--- config.mk ---
export PLATFORM = asap7
export DESIGN_NAME = cdec8_ctrl
export DESIGN_NICKNAME = d
export VERILOG_FILES = /design/src/rtl/cdec8_pkg.sv /design/src/rtl/cdec8_decode.sv /design/src/rtl/cdec8_ctrl.sv
export SDC_FILE = /design/constraint.sdc
export NUM_CORES = 1
export LEC_CHECK = 0
export BUFFER_PORTS_ARGS = -buffer_cell BUFx2_ASAP7_75t_R
export CORE_AREA = 1 1 7.3 7.5
export CORNER = WC
export DETAILED_ROUTE_END_ITERATION = 8
export DIE_AREA = 0 0 8.3 8.5
export HOLD_SLACK_MARGIN = 15.0
export PLACE_DENSITY = 0.7
export RECOVER_POWER = 100
export SKIP_CTS_REPAIR_TIMING = 1
export SYNTH_ARGS = -nofsm -noshare
export SYNTH_HDL_FRONTEND = slang
export SYNTH_SLANG_ARGS = --single-unit
--- constraint.sdc ---
# times in ps, capacitances in fF
create_clock -name clock -period 780 [get_ports clock]
set_input_delay 39 -clock clock [delete_from_list [all_inputs] [get_ports clock]]
set_output_delay 39 -clock clock [all_outputs]
set_load 10 [all_outputs]
--- src/rtl/cdec8_pkg.sv ---
// Shared types and encodings for the CDEC8 control unit: state codes, XBUS field
// codes, ALU ops, the ctrl word layout and small decode helpers.
package cdec8_pkg;

  typedef enum logic [3:0] {
    StIdle = 4'd0,
    StF0   = 4'd1,
    StF1   = 4'd2,
    StF2   = 4'd3,
    StE0   = 4'd4,
    StE1   = 4'd5,
    StE2   = 4'd6,
    StE3   = 4'd7,
    StE4   = 4'd8,
    StHalt = 4'd9
  } state_e;

  // General registers A/B/C appear on the XBUS as {2'b00, reg_code}.
  localparam logic [3:0] XSRC_PC    = 4'b0000;
  localparam logic [3:0] XSRC_R     = 4'b0100;
  localparam logic [3:0] XSRC_RDR   = 4'b0101;
  localparam logic [3:0] XSRC_IPORT = 4'b1000;
  localparam logic [3:0] XSRC_NONE  = 4'b1111;

  localparam logic [3:0] XDST_PC    = 4'b0000;
  localparam logic [3:0] XDST_MAR   = 4'b0100;
  localparam logic [3:0] XDST_WDR   = 4'b0101;
  localparam logic [3:0] XDST_T     = 4'b0110;
  localparam logic [3:0] XDST_I     = 4'b0111;
  localparam logic [3:0] XDST_OPORT = 4'b1000;
  localparam logic [3:0] XDST_NONE  = 4'b1111;

  localparam logic [1:0] MMRW_NONE = 2'b00;
  localparam logic [1:0] MMRW_RD   = 2'b10;
  localparam logic [1:0] MMRW_WR   = 2'b01;

  localparam logic [3:0] OP_NOP = 4'h0;
  localparam logic [3:0] OP_HLT = 4'h1;
  localparam logic [3:0] OP_OUT = 4'h2;
  localparam logic [3:0] OP_IN  = 4'h3;
  localparam logic [3:0] OP_MOV = 4'h4;
  localparam logic [3:0] OP_LDI = 4'h5;
  localparam logic [3:0] OP_LD  = 4'h6;
  localparam logic [3:0] OP_ST  = 4'h7;
  localparam logic [3:0] OP_JMP = 4'h8;
  localparam logic [3:0] OP_JZ  = 4'h9;
  localparam logic [3:0] OP_JC  = 4'hA;
  localparam logic [3:0] OP_JS  = 4'hB;
  localparam logic [3:0] OP_ADD = 4'hC;
  localparam logic [3:0] OP_SUB = 4'hD;
  localparam logic [3:0] OP_AND = 4'hE;
  localparam logic [3:0] OP_OR  = 4'hF;

  localparam logic [4:0] ALU_NOP = 5'd0;
  localparam logic [4:0] ALU_ADD = 5'd1;
  localparam logic [4:0] ALU_SUB = 5'd2;
  localparam logic [4:0] ALU_AND = 5'd3;
  localparam logic [4:0] ALU_OR  = 5'd4;
  localparam logic [4:0] ALU_INC = 5'd5;

  typedef struct packed {
    logic [1:0] mmrw;
    logic       fwr;
    logic       rwr;
    logic [3:0] xdst;
    logic [4:0] aluop;
    logic [3:0] xsrc;
  } ctrl_t;

  localparam ctrl_t CTRL_NOP    = '{MMRW_NONE, 1'b0, 1'b0, XDST_NONE, ALU_NOP, XSRC_NONE};
  // First and second halves of a PC-addressed read (instruction or operand fetch).
  localparam ctrl_t CTRL_PC_INC = '{MMRW_NONE, 1'b0, 1'b1, XDST_MAR, ALU_INC, XSRC_PC};
  localparam ctrl_t CTRL_PC_RD  = '{MMRW_RD, 1'b0, 1'b0, XDST_PC, ALU_NOP, XSRC_R};

  function automatic ctrl_t ctrl_xfer(logic [3:0] src, logic [3:0] dst);
    ctrl_t c;
    c      = CTRL_NOP;
    c.xsrc = src;
    c.xdst = dst;
    return c;
  endfunction

  function automatic logic [4:0] alu_of(logic [3:0] op);
    case (op)
      OP_ADD:  return ALU_ADD;
      OP_SUB:  return ALU_SUB;
      OP_AND:  return ALU_AND;
      OP_OR:   return ALU_OR;
      default: return ALU_NOP;
    endcase
  endfunction

  // An instruction whose used register field is 00 degrades to a NOP.
  function automatic logic instr_legal(logic [7:0] i);
    logic rd_ok, rs_ok;
    rd_ok = (i[3:2] != 2'b00);
    rs_ok = (i[1:0] != 2'b00);
    case (i[7:4])
      OP_OUT:                                return rs_ok;
      OP_IN, OP_LDI, OP_LD, OP_ST:           return rd_ok;
      OP_MOV, OP_ADD, OP_SUB, OP_AND, OP_OR: return rd_ok & rs_ok;
      default:                               return 1'b1;
    endcase
  endfunction

  function automatic state_e last_exec_state(logic [7:0] i);
    if (!instr_legal(i)) return StE0;
    case (i[7:4])
      OP_LD, OP_ST: return StE4;
      OP_LDI, OP_JMP, OP_JZ, OP_JC, OP_JS,
      OP_ADD, OP_SUB, OP_AND, OP_OR: return StE2;
      default: return StE0;
    endcase
  endfunction

endpackage

--- src/rtl/cdec8_decode.sv ---
// Combinational ctrl-word decode from (state, instruction, flags).
module cdec8_decode
  import cdec8_pkg::*;
(
  input  logic [3:0]  st_i,
  input  logic [7:0]  instr_i,
  input  logic [2:0]  szcy_i,
  output logic [16:0] ctrl_o
);

  state_e     st;
  logic [3:0] op;
  logic [3:0] rd_code;
  logic [3:0] rs_code;
  logic       legal;
  logic       taken;
  ctrl_t      c;

  assign st      = state_e'(st_i);
  assign op      = instr_i[7:4];
  assign rd_code = {2'b00, instr_i[3:2]};
  assign rs_code = {2'b00, instr_i[1:0]};
  assign legal   = instr_legal(instr_i);
  assign ctrl_o  = c;

  // Branch condition select for JZ/JC/JS; flags are {S, Z, Cy}.
  always_comb begin
    case (op)
      OP_JZ:   taken = szcy_i[1];
      OP_JC:   taken = szcy_i[0];
      OP_JS:   taken = szcy_i[2];
      default: taken = 1'b0;
    endcase
  end

  // Per-state micro-op selection; anything not listed stays CTRL_NOP.
  always_comb begin
    c = CTRL_NOP;
    case (st)
      StF0: c = CTRL_PC_INC;
      StF1: c = CTRL_PC_RD;
      StF2: c = ctrl_xfer(XSRC_RDR, XDST_I);
      StE0: if (legal) begin
        case (op)
          OP_OUT: c = ctrl_xfer(rs_code, XDST_OPORT);
          OP_IN:  c = ctrl_xfer(XSRC_IPORT, rd_code);
          OP_MOV: c = ctrl_xfer(rs_code, rd_code);
          OP_LDI, OP_LD, OP_ST, OP_JMP, OP_JZ, OP_JC, OP_JS: c = CTRL_PC_INC;
          OP_ADD, OP_SUB, OP_AND, OP_OR: c = ctrl_xfer(rs_code, XDST_T);
          default: ;
        endcase
      end
      StE1: if (legal) begin
        case (op)
          OP_LDI, OP_LD, OP_ST, OP_JMP, OP_JZ, OP_JC, OP_JS: c = CTRL_PC_RD;
          OP_ADD, OP_SUB, OP_AND, OP_OR: begin
            c.xsrc  = rd_code;
            c.aluop = alu_of(op);
            c.rwr   = 1'b1;
            c.fwr   = 1'b1;
          end
          default: ;
        endcase
      end
      StE2: if (legal) begin
        case (op)
          OP_LDI:                        c = ctrl_xfer(XSRC_RDR, rd_code);
          OP_LD, OP_ST:                  c = ctrl_xfer(XSRC_RDR, XDST_MAR);
          OP_JMP:                        c = ctrl_xfer(XSRC_RDR, XDST_PC);
          OP_JZ, OP_JC, OP_JS:           if (taken) c = ctrl_xfer(XSRC_RDR, XDST_PC);
          OP_ADD, OP_SUB, OP_AND, OP_OR: c = ctrl_xfer(XSRC_R, rd_code);
          default: ;
        endcase
      end
      StE3: if (legal) begin
        case (op)
          OP_LD:   c.mmrw = MMRW_RD;
          OP_ST:   c = ctrl_xfer(rd_code, XDST_WDR);
          default: ;
        endcase
      end
      StE4: if (legal) begin
        case (op)
          OP_LD:   c = ctrl_xfer(XSRC_RDR, rd_code);
          OP_ST:   c.mmrw = MMRW_WR;
          default: ;
        endcase
      end
      default: ;
    endcase
  end

endmodule

--- src/rtl/cdec8_ctrl.sv ---
// CDEC8 hardwired control unit: fetch/execute state register and sequencing.
// Optional feature macro CDEC8_STEP_EN: run/step gating of instruction issue.
module cdec8_ctrl
  import cdec8_pkg::*;
(
  input  logic        clock,
  input  logic        reset,
  input  logic [7:0]  I,
  input  logic [2:0]  SZCy,
  input  logic        run,
  input  logic        step,
  output logic [16:0] ctrl,
  output logic [7:0]  state,
  output logic        halted,
  output logic        instr_done
);

  state_e      state_q, state_d;
  logic        last_cycle;
  logic        idle_go;
  state_e      after_instr;
  logic [16:0] dec_ctrl;

  cdec8_decode u_decode (
    .st_i    (state_q),
    .instr_i (I),
    .szcy_i  (SZCy),
    .ctrl_o  (dec_ctrl)
  );

`ifdef CDEC8_STEP_EN
  assign idle_go     = run | step;
  assign after_instr = run ? StF0 : StIdle;
`else
  logic unused_run_step;
  assign unused_run_step = run ^ step;
  assign idle_go         = 1'b1;
  assign after_instr     = StF0;
`endif

  // last_exec_state only ever returns an E-state, so equality implies execute phase.
  assign last_cycle = (state_q == last_exec_state(I));

  // Next-state sequencing through fetch and the instruction's execute states.
  always_comb begin
    state_d = state_q;
    case (state_q)
      StIdle: state_d = idle_go ? StF0 : StIdle;
      StF0:   state_d = StF1;
      StF1:   state_d = StF2;
      StF2:   state_d = StE0;
      StE0:   state_d = !last_cycle ? StE1 : (I[7:4] == OP_HLT) ? StHalt : after_instr;
      StE1:   state_d = last_cycle ? after_instr : StE2;
      StE2:   state_d = last_cycle ? after_instr : StE3;
      StE3:   state_d = last_cycle ? after_instr : StE4;
      StE4:   state_d = after_instr;
      StHalt: state_d = StHalt;
      default: state_d = StIdle;
    endcase
  end

  // State register with synchronous reset.
  always_ff @(posedge clock) begin
    if (reset) state_q <= StIdle;
    else       state_q <= state_d;
  end

  assign ctrl       = reset ? CTRL_NOP : dec_ctrl;
  assign state      = {4'h0, state_q};
  assign halted     = (state_q == StHalt);
  assign instr_done = last_cycle & ~reset;

endmodule

# Yosys cells after proc, flatten, opt, wreduce, memory -nomap -nowiden
# Memories as Yosys holds them, arrays and structs flattened.
# Cells that the tools add are included.
[classes]
add_sub_neg = 0
n_mul = 0
div = 0
magnitude_cmp = 0
n_eq_ne = 25
shifts = 0
mux = 28
n_bitwise = 3
n_reduce_logical = 10
[op_table]
columns = ["op", "count"]
rows = [
  ["case mux 17 bit (8 select lines)", 1],
  ["two-way mux 17 bit", 6],
  ["case mux 17 bit (5 select lines)", 1],
  ["case mux 14 bit (5 select lines)", 1],
  ["== test 4 bit (second input constant)", 10],
  ["two-way mux 13 bit", 3],
  ["case mux 4 bit (9 select lines)", 1],
  ["== test 4 x 3 -> 1 bit (second input constant)", 8],
  ["two-way mux 4 bit", 5],
  ["== test 4 x 2 -> 1 bit (second input constant)", 4],
  ["case mux 7 bit (2 select lines)", 1],
  ["case mux 3 bit (4 select lines)", 1],
  ["== test 4 x 1 -> 1 bit (second input constant)", 2],
  ["OR reduction 4 bit", 2],
  ["OR reduction 7 bit", 1],
  ["two-way mux 2 bit", 3],
  ["two-way mux 3 bit", 2],
  ["case mux 1 bit (3 select lines)", 2],
  ["OR reduction 5 bit", 1],
  ["== test 4 bit", 1],
  ["logical NOT 4 bit", 1],
  ["nonzero test 2 bit", 2],
  ["OR reduction 2 bit", 2],
  ["OR reduction 3 bit", 1],
  ["other kinds (3)", 4],
]
[totals]
reg_bits = 4
latchBits = 0
ram_bits = 0
romBits = 48
in_bits = 15
output_inout_bits = 27
n_memories = 1
[memory_table]
columns = ["memory", "words", "width", "read_ports", "rd_ports_with_merged_regs", "wr", "line_no", "text"]
rows = [
  ["(name not given)", 16, 3, 1, 0, 0, "cdec8_pkg.sv:108", "case (i[7:4])"],
]

# Longest topological paths before layout
# Gate-level depths: netlist of the first run.
[depth]
ltp_word = 7
mapped_depth = 9
depth_no_buf = 6

# By module
# A second synthesis of the first run with hierarchy kept.
[hier_totals]
hier_cells = 176
area_unflattened_um2 = 17.365
[modules_own_cells]
columns = ["mod", "n_inst", "cells_per_inst", "area_each_um2", "seq_area_each_um2"]
rows = [
  ["cdec8_decode", 1, 113, 10.877, 0.000],
  ["cdec8_ctrl", 1, 63, 6.488, 1.166],
]

# Least setup slack after synthesis of the first run
# No wires, ideal clock.
[synth_path]
path_kind = "register -> output"
from = "reg state_q[2]"
to = "out ctrl[13]"
arrival_ps = 525.2
required_ps = 741.0
slack_ps = 215.8
stages_incl_launch_ff = 8
path_cell_list = "DFFHQNx1 BUFx3 INVx1 AND4x1 INVx1 OA33x2 OR2x2 NAND2x1"
[synth_between]
elab_chain_len = 3
word_cells_on_any_way = 10
[synth_lines]
columns = ["element", "line_no", "text"]
rows = [
  ["from (decl)", "cdec8_ctrl.sv:18", "state_e state_q, state_d;"],
  ["from (signal assigned)", "cdec8_ctrl.sv:64", "if (reset) state_q <= StIdle;"],
  ["from (signal assigned)", "cdec8_ctrl.sv:65", "else state_q <= state_d;"],
  ["== test 4 bit (tied with other cells)", "cdec8_decode.sv:39", "case (st)"],
  ["case mux 17 bit (8 select lines) *", "cdec8_decode.sv:39", ""],
  ["two-way mux 17 bit *", "cdec8_ctrl.sv:68", "assign ctrl = reset ? CTRL_NOP : dec_ctrl;"],
  ["to (decl)", "cdec8_ctrl.sv:12", "output logic [16:0] ctrl,"],
]
# Mark *: on every way between the ends. The rest lies on a longest branch, timed or not.

# Worst setup path in the final report of the first run
[layout_path]
from = "reg state_q[0]"
to = "out ctrl[13]"
# Same word-level chain as after synthesis.

==> results.md, run 1 <==
* Global-route wire length before repair at 596 µm
* Final Setup Violations at 0
* Status: finished clean
* Achievable Freq at approximately 1600 MHz
* Final layout net count at 198
* Relative max-transition margin at a little under half
* Synthesized area per cell at 0.0985 µm²
* Sw power at 0.0000169 W
* Detail Route M4 WL at between 30 and 40 µm
* Worst Tran Pin Value at 173 ps
* Static Leak at 232 nW
* Most frequent standard cell in the layout excluding fill and tap cells: BUFx2
* Full die area at 70.6 µm²
* Count of unresolved DRC violations after routing at 0
* Required time of the critical path at 741 ps
* Standard cell with the maximum stage delay on the critical path: DFFHQNx1
* Filler cell count at 268
* Overall global routing resource usage at approximately 6.4%
* Routed via count at about 1,500
* Worst-path clk slew at 14 ps
* Number of design-rule violations left by the first detailed-router iteration at 51
* Total count of hold-check failures in the final report at 0
* Final critical-path share of the clock period at 81.0%
* Number of buffers added by the clock tree synthesis step at 3
* Diode insertion count for antenna repair at 0
* Series of cell instances along the critical path: INVx1, AND2x2, AND3x1, INVx1, OR5x1, NAND2x1, BUFx2
* Core Area at 38.9 µm²
* Final Worst Setup Slack at approximately 150 ps
* Largest registers: state_q: 4 flops
* Effective utilization at floorplan at around two fifths
* Kind of start point of the critical path: flip-flop
* Clock network latency to the later pin of the worst-skew pair at 51 ps
* Clock tree root buffer cell: BUFx2
* PD cells at about 1800 nW/µm²
* Cell type with the highest occurrence count on the critical path: INVx1
* Max Cap Viol at 0
* Final Slew Violations at 0
* Number of nets still failing antenna checks after routing at 0
* Final setup skew at 1.74 ps
* Cell family with most CP delay: simple AND/OR/NAND/NOR gates
* Boundary Pins at 42
* Die width at a little over 8 µm
* Critical Path End Type: output pin
* Die boundary height at ~8.5 µm
* Worst Path Arrival at around 590 ps
* Vias per cell at 6.66
* Placer Congestion at between 0.4 and 0.5
* Total of warnings raised by yosys at 1
* Final critical delay including setup and external delays at 632 ps
* Sink count of the clock tree at 4
* Portion of the post-synthesis area used by sequential elements at roughly 7.6%
* Peak fanout along the critical path at 10
* Largest stage delay, worst path at 123 ps
* Half-perimeter wire length after placement at between 200 and 300 µm
* Mapped Area at 15.4 µm²
* Power share of the sequential group at 19.0%
* Area overhead of the layout relative to synthesis at 18.4%
* Peak VDD IR at 0.390 mV
* Most used cells in the layout excluding fill and tap cells: 37 x BUFx2, 17 x INVx1, 13 x OA21x2, 12 x NOR2x1, 12 x OR3x1
* Num rows at 23
* Wire length after detailed routing at 369 µm
* Wl on M2 at ~130 µm
* TritonCTS clock tree: done
* Post-synth top area share at 8.63%
* Pre-CTS setup slack at 218 ps
* Synth Register Bits at 4
* Number of port buffers at 33
* Post-detailed-route wirelength per cell at 1.63 µm
* Drt pass-1 iters at 2
* Classification of the worst-slack hold path: input pin to flip-flop
* Post-synth cell types at 30
* Combined flip-flop and latch cell area at 1.17 µm²
* Layout cell share with drive strength beyond 1 at between 40 and 50%
* Ranking of synthesized cells by area: OA21x2 8.6%, DFFHQNx1 7.6%, NOR2x1 6.8%
* TNS Setup at 0 ps
* Crit Path Class: flip-flop to output pin
* Clk network pwr share at 15.0%
* # H-tree levels at 1
* Top reg by flops: state_q
* Count of buffering cells on the critical path with inverters included at 3
* Gate power share at around two thirds
* Clock Tree Buf Depth at 2
* M3 wire len at 171 µm
* Total internal power at 0.0000154 W
* Setup repair after global routing missed its margin: no
* Cell count after synthesis at 156
* Cell type contributing the most total cell area after synthesis: OA21x2
* Switching part of the total at 52.0%
* Grt total ovfl at 0
* Max reg flops at 4
* Layout Utilization at a little under half
* Area occupied by multi-input gates at 12.0 µm²
* Vias in the first global route at 1,401
* Maximum number of pins on one net before global-route repair at 15
-- metrics by stage --
step                      power [W]  area [µm²]  hold slack (ps)  std cells
after floorplan           0.0000250        15.6             30.3        161
after global placement    0.0000276        17.9             66.2        223
after detailed placement  0.0000277        17.9             66.2        223
after CTS                 0.0000325        18.1             11.6        226
after global routing      0.0000337        18.2             35.1        227
final                     0.0000325        18.2             34.2        227
-- power groups by stage --
stage	sequential, W	combinational, W	clock [W]
2_1_floorplan	0.00000547	0.0000195	0
3_3_place_gp	0.00000629	0.0000214	0
3_5_place_dp	0.00000629	0.0000214	0
4_1_cts	0.00000619	0.0000215	0.00000489
5_1_grt	0.00000621	0.0000222	0.00000527
6_report	0.00000619	0.0000214	0.00000489
-- routing by layer --
layer,up-vias,track usage [%],share of wire [%]
M1,597,-,-
M3,96,12.5,46
M2,791,14.0,36
M5,2,2.88,6.2
M7,-,0,0
M6,0,0,0
M4,26,2.08,11
-- area by class of cell --
cell class | instances | share of cell area [%]
multi-input combinational | 117 | 65.9
timing repair buffer | 34 | 13.6
tap | 46 | 7.37
sequential | 4 | 6.41
inverter | 17 | 4.09
tie | 6 | 1.44
clock buffer | 3 | 1.20
-- synthesized netlist by cell type --
library cell,instances
XOR2x2,1
OA211x2,8
XNOR2x2,1
OA21x2,13
NAND2x1,7
OA33x2,1
AO32x1,4
TIELOx1,1
BUFx3,2
NOR2x1,12
OR5x1,1
OR2x2,4
BUFx2,13
AOI211x1,1
AO221x1,3
DFFHQNx1,4
AOI21x1,2
AND3x1,9
OR4x1,6
NAND2x2,1
AND2x2,10
OR3x1,12
INVx1,16
BUFx6f,2
OA31x2,1
AO21x1,10
OA221x2,1
AND4x1,2
OAI21x1,7
INVx2,1
-- cells by family after synthesis --
kind of cell	count (synthesis)	synth area share (%)
buffers and inverters	34	14.1
other	1	0.285
XOR/XNOR	2	2.09
AO/OA/AOI/OAI	51	38.1
flip-flops	4	7.59
AND/OR/NAND/NOR	64	37.8
-- worst reg2reg max path: stages, from the launching register on --
cell and delay (ps):
DFFHQNx1 115, INVx1 71, AND4x1 97, AO32x1 55, OA21x2 33
-- final timing paths --
check               endpoint  slack [ps]        from  cells past startpoint
hold reg to reg   state_q[0]         155  state_q[0]                      2
setup reg to reg  state_q[3]         390  state_q[2]                      4
setup / recovery    ctrl[13]         148  state_q[0]                      7
hold / removal    state_q[0]          34       reset                      3
Power figures use the tool's default switching activity.
==> run 2: changes to the inputs <==
PLACE_DENSITY = 0.72   (was 0.7)
clock period = 510 ps   (was 780 ps; I/O delays follow)
==> run 2 against run 1 <==
Register-to-register slack got worse by 230 ps; critical path depth did not move; worst setup slack got worse by 150 ps; critical path type unchanged; design area rose by 18%; non-clock buffer count rose by 30; count of clock-buffer cells in the layout did not move; die area did not move; worst hold slack got worse by 13 ps.
==> results.md, run 2 (same netlist as run 1, synthesis figures left out) <==
* PD cells at 2590 nW/µm² (+45%)
* RR Endpoint: state_q[2]
* Static Leak at 315 nW (+36%)
* Number of port buffers at 33 (unchanged)
* TritonCTS clock tree: done
* Filler cell count at 209 (-22%)
* Largest registers: state_q: 4 flops
* Die width at 8.30 µm (unchanged)
* M3 wire len at 176 µm (+2.9%)
* Overall global routing resource usage at 6.55% (+0.11 points)
* Placer Congestion at 0.502 (+2.4%)
* Crit Path Class: flip-flop to output pin
* Number of nets still failing antenna checks after routing at 0 (unchanged)
* Number of buffers added by the clock tree synthesis step at 3 (unchanged)
* FF-to-FF setup slack at 162 ps (-228 ps)
* Total number of cells along the worst setup path at 7 (unchanged)
* Relative max-transition margin at 74.6% (+29 points)
* Count of unresolved DRC violations after routing at 0 (unchanged)
* Most used cells in the layout excluding fill and tap cells: 46 x BUFx2, 15 x INVx1, 13 x OA21x2, 12 x OR3x1, 11 x NOR2x1
* Max reg flops at 4 (unchanged)
* Detail Route M4 WL at 41 µm (+5.1%)
* Final Worst Setup Slack at 1.58 ps (-146 ps)
* Required time of the critical path at 485 ps (-257 ps)
* Routed via count at 1,633 (+8.0%)
* Wire length after detailed routing at 390 µm (+5.7%)
* Global-route wire length before repair at 599 µm (+0.50%)
* Max Cap Viol at 0 (unchanged)
* Setup repair after global routing missed its margin: yes
* Final Slew Violations at 0 (unchanged)
* Effective utilization at floorplan at 39.5% (unchanged)
* Worst-path clk slew at 14 ps (about the same)
* Status: finished clean
* Final critical-path share of the clock period at ~100%
* Post-layout power at 0.0000556 W (+71%)
* Drt pass-1 iters at 4 (+2)
* Achievable Freq at 1970 MHz
* Number of design-rule violations left by the first detailed-router iteration at 40 (-22%)
* Maximum number of pins on one net before global-route repair at 14 (-1)
* Clock network latency to the later pin of the worst-skew pair at 51 ps (about the same)
* Launching instance or port of the critical path: state_q[2]
* Final critical delay including setup and external delays at approximately 500 ps
* Pre-CTS setup slack at 15.3 ps (-203 ps)
* Clock Tree Buf Depth at 2 (unchanged)
* Setup crit end: ctrl[9]
* Boundary Pins at 42 (unchanged)
* Core Area at 38.9 µm² (unchanged)
* Worst Reg-to-Reg Cells at 5 (+1)
* Cell family with most CP delay: simple AND/OR/NAND/NOR gates
* Worst Tran Pin Value at 81.3 ps (-92.0 ps)
* Area overhead of the layout relative to synthesis at 39.6%
* Cell type with the highest occurrence count on the critical path: OR4x1
* Wl on M2 at 149 µm (+11%)
* Classification of the worst-slack hold path: input pin to flip-flop
* Series of cell instances along the critical path: NAND2x1, OR2x2, NOR2x2, OA21x2, OR4x1, OR4x1, BUFx6f
* Clock tree root buffer cell: BUFx2
* Grt total ovfl at 0 (unchanged)
* Kind of start point of the critical path: flip-flop
* # H-tree levels at 1 (unchanged)
* Final Setup Violations at 0 (unchanged)
* Full die area at 70.6 µm² (unchanged)
* Final layout net count at 228 (+15%)
* Critical Path End Type: output pin
* Sink count of the clock tree at 4 (unchanged)
* Post-detailed-route wirelength per cell at 1.52 µm (-6.6%)
* Peak VDD IR at 0.582 mV (+49%)
* Vias per cell at 6.35 (-4.6%)
* Vias in the first global route at 1,435 (+2.4%)
* Count of buffering cells on the critical path with inverters included at 1 (-2)
* Final setup skew at 1.72 ps (-0.0189 ps)
* Largest stage delay, worst path at 116 ps (-7 ps)
* Most frequent standard cell in the layout excluding fill and tap cells: BUFx2
* Layout cell share with drive strength beyond 1 at 53.6% (+10 points)
* Num rows at 23 (unchanged)
* Diode insertion count for antenna repair at 0 (unchanged)
* Peak fanout along the critical path at 7 (-3)
* Die boundary height at 8.50 µm (unchanged)
* Standard cell with the maximum stage delay on the critical path: DFFHQNx2
* Worst Path Arrival at 483 ps (-110 ps)
* Half-perimeter wire length after placement at 306 µm (+3.4%)
* Total count of hold-check failures in the final report at 0 (unchanged)
* Top reg by flops: state_q
* Launch instance of the worst register-to-register path: state_q[0]
[run 2: area by class of cell]
class / instances / area, µm² / area share (%)
multi-input cells: 117 / 12.0 / 56.2
repair buffers: 64 / 5.58 / 26.0
well taps: 46 / 1.34 / 6.25
flip-flops and latches: 4 / 1.20 / 5.57
inverters: 17 / 0.802 / 3.74
tie cells: 6 / 0.262 / 1.22
clock buffers: 3 / 0.219 / 1.02
[run 2: metal layers]
layer | global-route usage (%) | share of wire [%]
M6 | 0 | 0
M5 | 2.88 | 5.6
M4 | 2.03 | 11
M2 | 14.9 | 38
M7 | 0 | 0
M3 | 12.2 | 45
[run 2: per-stage QoR]
stage          util (%)  hold WS, ps  setup TNS [ps]  area [µm²]  instances
6_report           55.1         21.0               0        21.4        257
4_1_cts            49.7        -1.09            -322        19.3        241
2_1_floorplan         -         16.8               0        15.6        161
3_5_place_dp       49.2         54.0               0        19.1        238
3_3_place_gp       49.2         53.2               0        19.1        238
5_1_grt            55.1         23.1           -31.6        21.4        257
[run 2: worst min path at each step]
stage,start,endpoint,slack [ps],depth (start not counted)
after floorplan,reset,state_q[0],17,1
after global placement,reset,state_q[0],53,2
after detailed placement,reset,state_q[0],54,2
after CTS,reset,state_q[0],-1,2
after global routing,reset,state_q[0],23,3
final,reset,state_q[0],21,3
[run 2: tightest hold or removal path, cell delays in order]
cell and delay (ps):
BUFx2 19, BUFx2 31, AOI21x1 14
[run 2: report_power, final]
| part | total, W | switching [W] | internal, W |
|---|---|---|---|
| Sequential | 0.00000868 | 0.000000706 | 0.00000796 |
| Combinational | 0.0000394 | 0.0000236 | 0.0000155 |
| Clock | 0.00000750 | 0.00000290 | 0.00000459 |
| Total | 0.0000556 | 0.0000272 | 0.0000281 |
==> run 3: changes to the inputs <==
ABC_AREA = 1   (was not set)
CORE_AREA = 1 1 8.4 8.6   (was 1 1 7.3 7.5)
DIE_AREA = 0 0 9.4 9.6   (was 0 0 8.3 8.5)
PLACE_DENSITY = 0.68   (was 0.72)
TNS_END_PERCENT = 20   (was not set)
==> run 3 against run 2 <==
Cell count rose by 16%; maximum frequency rose by 2.3%; sequential share of layout area fell by 0.96 points; worst hold slack improved by 33 ps; first-iteration DRC count fell by 60%; clock skew rose by 0.53 ps; count of clock-buffer cells in the layout did not move.
==> results.md, run 3 <==
* Most used cells in the layout excluding fill and tap cells: 39 x BUFx2, 28 x NOR2x1, 25 x INVx1, 14 x OA21x2, 13 x NAND2x1
* Final Worst Setup Slack at 12.9 ps (+11.3 ps)
* Most frequent standard cell in the layout excluding fill and tap cells: BUFx2
* Number of port buffers at 33 (unchanged)
* Cell area after placement at 23.9 µm² (+25%)
* Largest registers: state_q: 4 flops
* Status: finished clean
* Setup crit end: ctrl[0]
* Count of unresolved DRC violations after routing at 0 (unchanged)
* Cell type contributing the most total cell area after synthesis: NOR2x1
* Classification of the worst-slack hold path: input pin to flip-flop
* Clock tree root buffer cell: BUFx2
* Final Setup Violations at 0 (unchanged)
* Most instantiated library cell after synthesis: NOR2x1
* Die width at 9.40 µm (+13%)
* Final layout net count at 260 (+14%)
* Most frequently used flop master after synthesis: DFFHQNx1
* Boundary Pins at 42 (unchanged)
* Maximum number of pins on one net before global-route repair at 9 (-5)
* Total count of hold-check failures in the final report at 0 (unchanged)
* Layout Utilization at 47.2% (-7.9 points)
* Worst Path Arrival at 472 ps (-11 ps)
* Peak VDD IR at 0.696 mV (+20%)
* Effective utilization at floorplan at 38.8% (-0.70 points)
* Number of nets still failing antenna checks after routing at 0 (unchanged)
* Global-route wire length before repair at 705 µm (+18%)
* Inst Count DP at 286 (+20%)
* Half-perimeter wire length after placement at 381 µm (+24%)
* Synthesized area per cell at 0.104 µm² (+6.0%)
* Launching instance or port of the critical path: state_q[2]
* M3 wire len at 208 µm (+18%)
* Overall global routing resource usage at 5.92% (-0.63 points)
* Layout cell share with drive strength beyond 1 at 46.9% (-6.6 points)
* FF-to-FF setup slack at 140 ps (-22 ps)
* Core Area at 53.5 µm² (+38%)
* Max Cap Viol at 0 (unchanged)
* Number of buffers added by the clock tree synthesis step at 3 (unchanged)
* Required time of the critical path at 485 ps (about the same)
* Async S/R FF share, synth at 0% (unchanged)
* Kind of start point of the critical path: flip-flop
* Mapped Area at 20.8 µm² (+35%)
* Post-synth top area share at 11.8% (+3.2 points)
* TNS Setup at 0 ps (unchanged)
* Wl on M2 at 160 µm (+7.4%)
* Sink count of the clock tree at 4 (unchanged)
* Max reg flops at 4 (unchanged)
* Top reg by flops: state_q
* Launch instance of the worst register-to-register path: state_q[0]
* Achievable Freq at 2010 MHz (+2.3%)
* Detail Route M4 WL at 39 µm (-4.9%)
* Worst-path clk slew at 15 ps (about the same)
* Vias per cell at 5.65 (-11%)
* Post-synth cell types at 34 (+13%)
* Crit Path Class: flip-flop to output pin
* Portion of the post-synthesis area used by sequential elements at 5.61% (-2.0 points)
* Relative max-transition margin at 70.0% (-4.7 points)
* PD cells at 2480 nW/µm² (-4.3%)
* Peak fanout along the critical path at 6 (-1)
* Synth Register Bits at 4 (unchanged)
* Placer Congestion at 0.489 (-2.5%)
* # H-tree levels at 1 (unchanged)
* Cell count after synthesis at 199 (+28%)
* Die boundary height at 9.60 µm (+13%)
* Area overhead of the layout relative to synthesis at 21.6%
* Full die area at 90.2 µm² (+28%)
* Filler cell count at 310 (+48%)
* Setup repair after global routing missed its margin: yes
* Static Leak at 330 nW (+4.6%)
* TritonCTS clock tree: done
* Final Slew Violations at 0 (unchanged)
* Area of all placed cells without fillers at 25.3 µm² (+18%)
* Total of warnings raised by yosys at 1 (unchanged)
* Finished Layout Cells at 297 (+16%)
* Worst Reg-to-Reg Cells at 7 (+2)
* Wire length after detailed routing at 424 µm (+8.7%)
* Top cell types by occurrence after synthesis: 28 x NOR2x1, 27 x INVx1, 15 x NAND2x1, 14 x OA21x2
* Post-detailed-route wirelength per cell at 1.43 µm (-5.9%)
* Pre-CTS setup slack at 28.9 ps (+13.6 ps)
* RR Endpoint: state_q[2]
* Clock network latency to the later pin of the worst-skew pair at 50 ps (about the same)
* Vias in the first global route at 1,670 (+16%)
* Num rows at 27 (+17%)
* Final critical delay including setup and external delays at 497 ps (-11.3 ps)
* Diode insertion count for antenna repair at 0 (unchanged)
* Grt total ovfl at 0 (unchanged)
* Critical Path End Type: output pin
* Final critical-path share of the clock period at 97.5% (-2.2 points)
* Final setup skew at 2.26 ps (+0.533 ps)
* Number of design-rule violations left by the first detailed-router iteration at 16 (-60%)
* Worst Tran Pin Value at 96.1 ps (+14.9 ps)
* Routed via count at 1,678 (+2.8%)
* Drt pass-1 iters at 2 (-2)
* Ranking of synthesized cells by area: NOR2x1 12%, NAND2x2 7.0%, OA21x2 6.9%
* Clock Tree Buf Depth at 2 (unchanged)
run 3: cell types whose count changed in the layout (fill, tap and decap cells not counted), sizes merged, moves of 4 or more:
| cell | delta |
|---|---|
| NAND2 | +17 |
| OAI21 | +4 |
| BUF | -15 |
| OA211 | -8 |
| NOR2 | +23 |
| NAND3 | +4 |
| AOI21 | +10 |
| OR3 | -10 |
| OR4 | -5 |
| AO32 | -4 |
| INV | +17 |
run 3: area by class of cell:
type	instances	area, µm²	area share, %
repair buffers	49	3.99	15.8
flip-flops and latches	4	1.17	4.62
well taps	54	1.57	6.23
multi-input cells	147	16.3	64.5
clock buffers	3	0.219	0.866
inverters	34	1.76	6.98
tie cells	6	0.262	1.04
run 3: worst min path at each step:
stage,from,end,cells after the start
floorplan,reset,state_q[3],3
finish,reset,state_q[3],4
CTS,reset,state_q[3],4
detailed placement,reset,state_q[3],4
global placement,reset,state_q[3],4
global route,reset,state_q[3],4
run 3: per-stage QoR:
| step | hold slack, ps | total power [W] |
|---|---|---|
| 6_report | 54.3 | 0.0000627 |
| 3_5_place_dp | 108 | 0.0000538 |
| 4_1_cts | 53.4 | 0.0000611 |
| 5_1_grt | 56.8 | 0.0000650 |
| 2_1_floorplan | 68.6 | 0.0000483 |
| 3_3_place_gp | 108 | 0.0000537 |
run 3: layer usage:
metal	track usage [%]	part of all wire (%)
M7	0	0
M6	0	0
M5	1.46	3.8
M4	1.51	9.2
M3	12.2	49
M2	13.3	38
run 3: kinds of logic (layout without fill, tap and decap cells):
| group | count (synthesis) | in the layout | synth area share [%] |
|---|---|---|---|
| buffers and inverters | 47 | 86 | 16.6 |
| DFF | 4 | 4 | 5.61 |
| and+or+nand+nor | 93 | 93 | 49.3 |
| AOI/OAI and AO/OA | 54 | 54 | 28.4 |
| other | 1 | 6 | 0.211 |
run 3: where the power goes:
part / internal, W / total [W] / switching, W / leakage (nW)
clock network: 0.00000459 / 0.00000731 / 0.00000271 / 2.83
registers: 0.00000797 / 0.00000876 / 0.000000777 / 10.9
logic: 0.0000152 / 0.0000466 / 0.0000311 / 316
run 3: worst max-delay path: stages (launching register included):
cell and delay [ps]:
DFFHQNx1 95, INVx4 32, NOR2x1 30, AND2x2 42, INVx1 38, AND3x2 66, OAI21x1 30, NOR3x2 27
NAND2x2 15, BUFx3 44
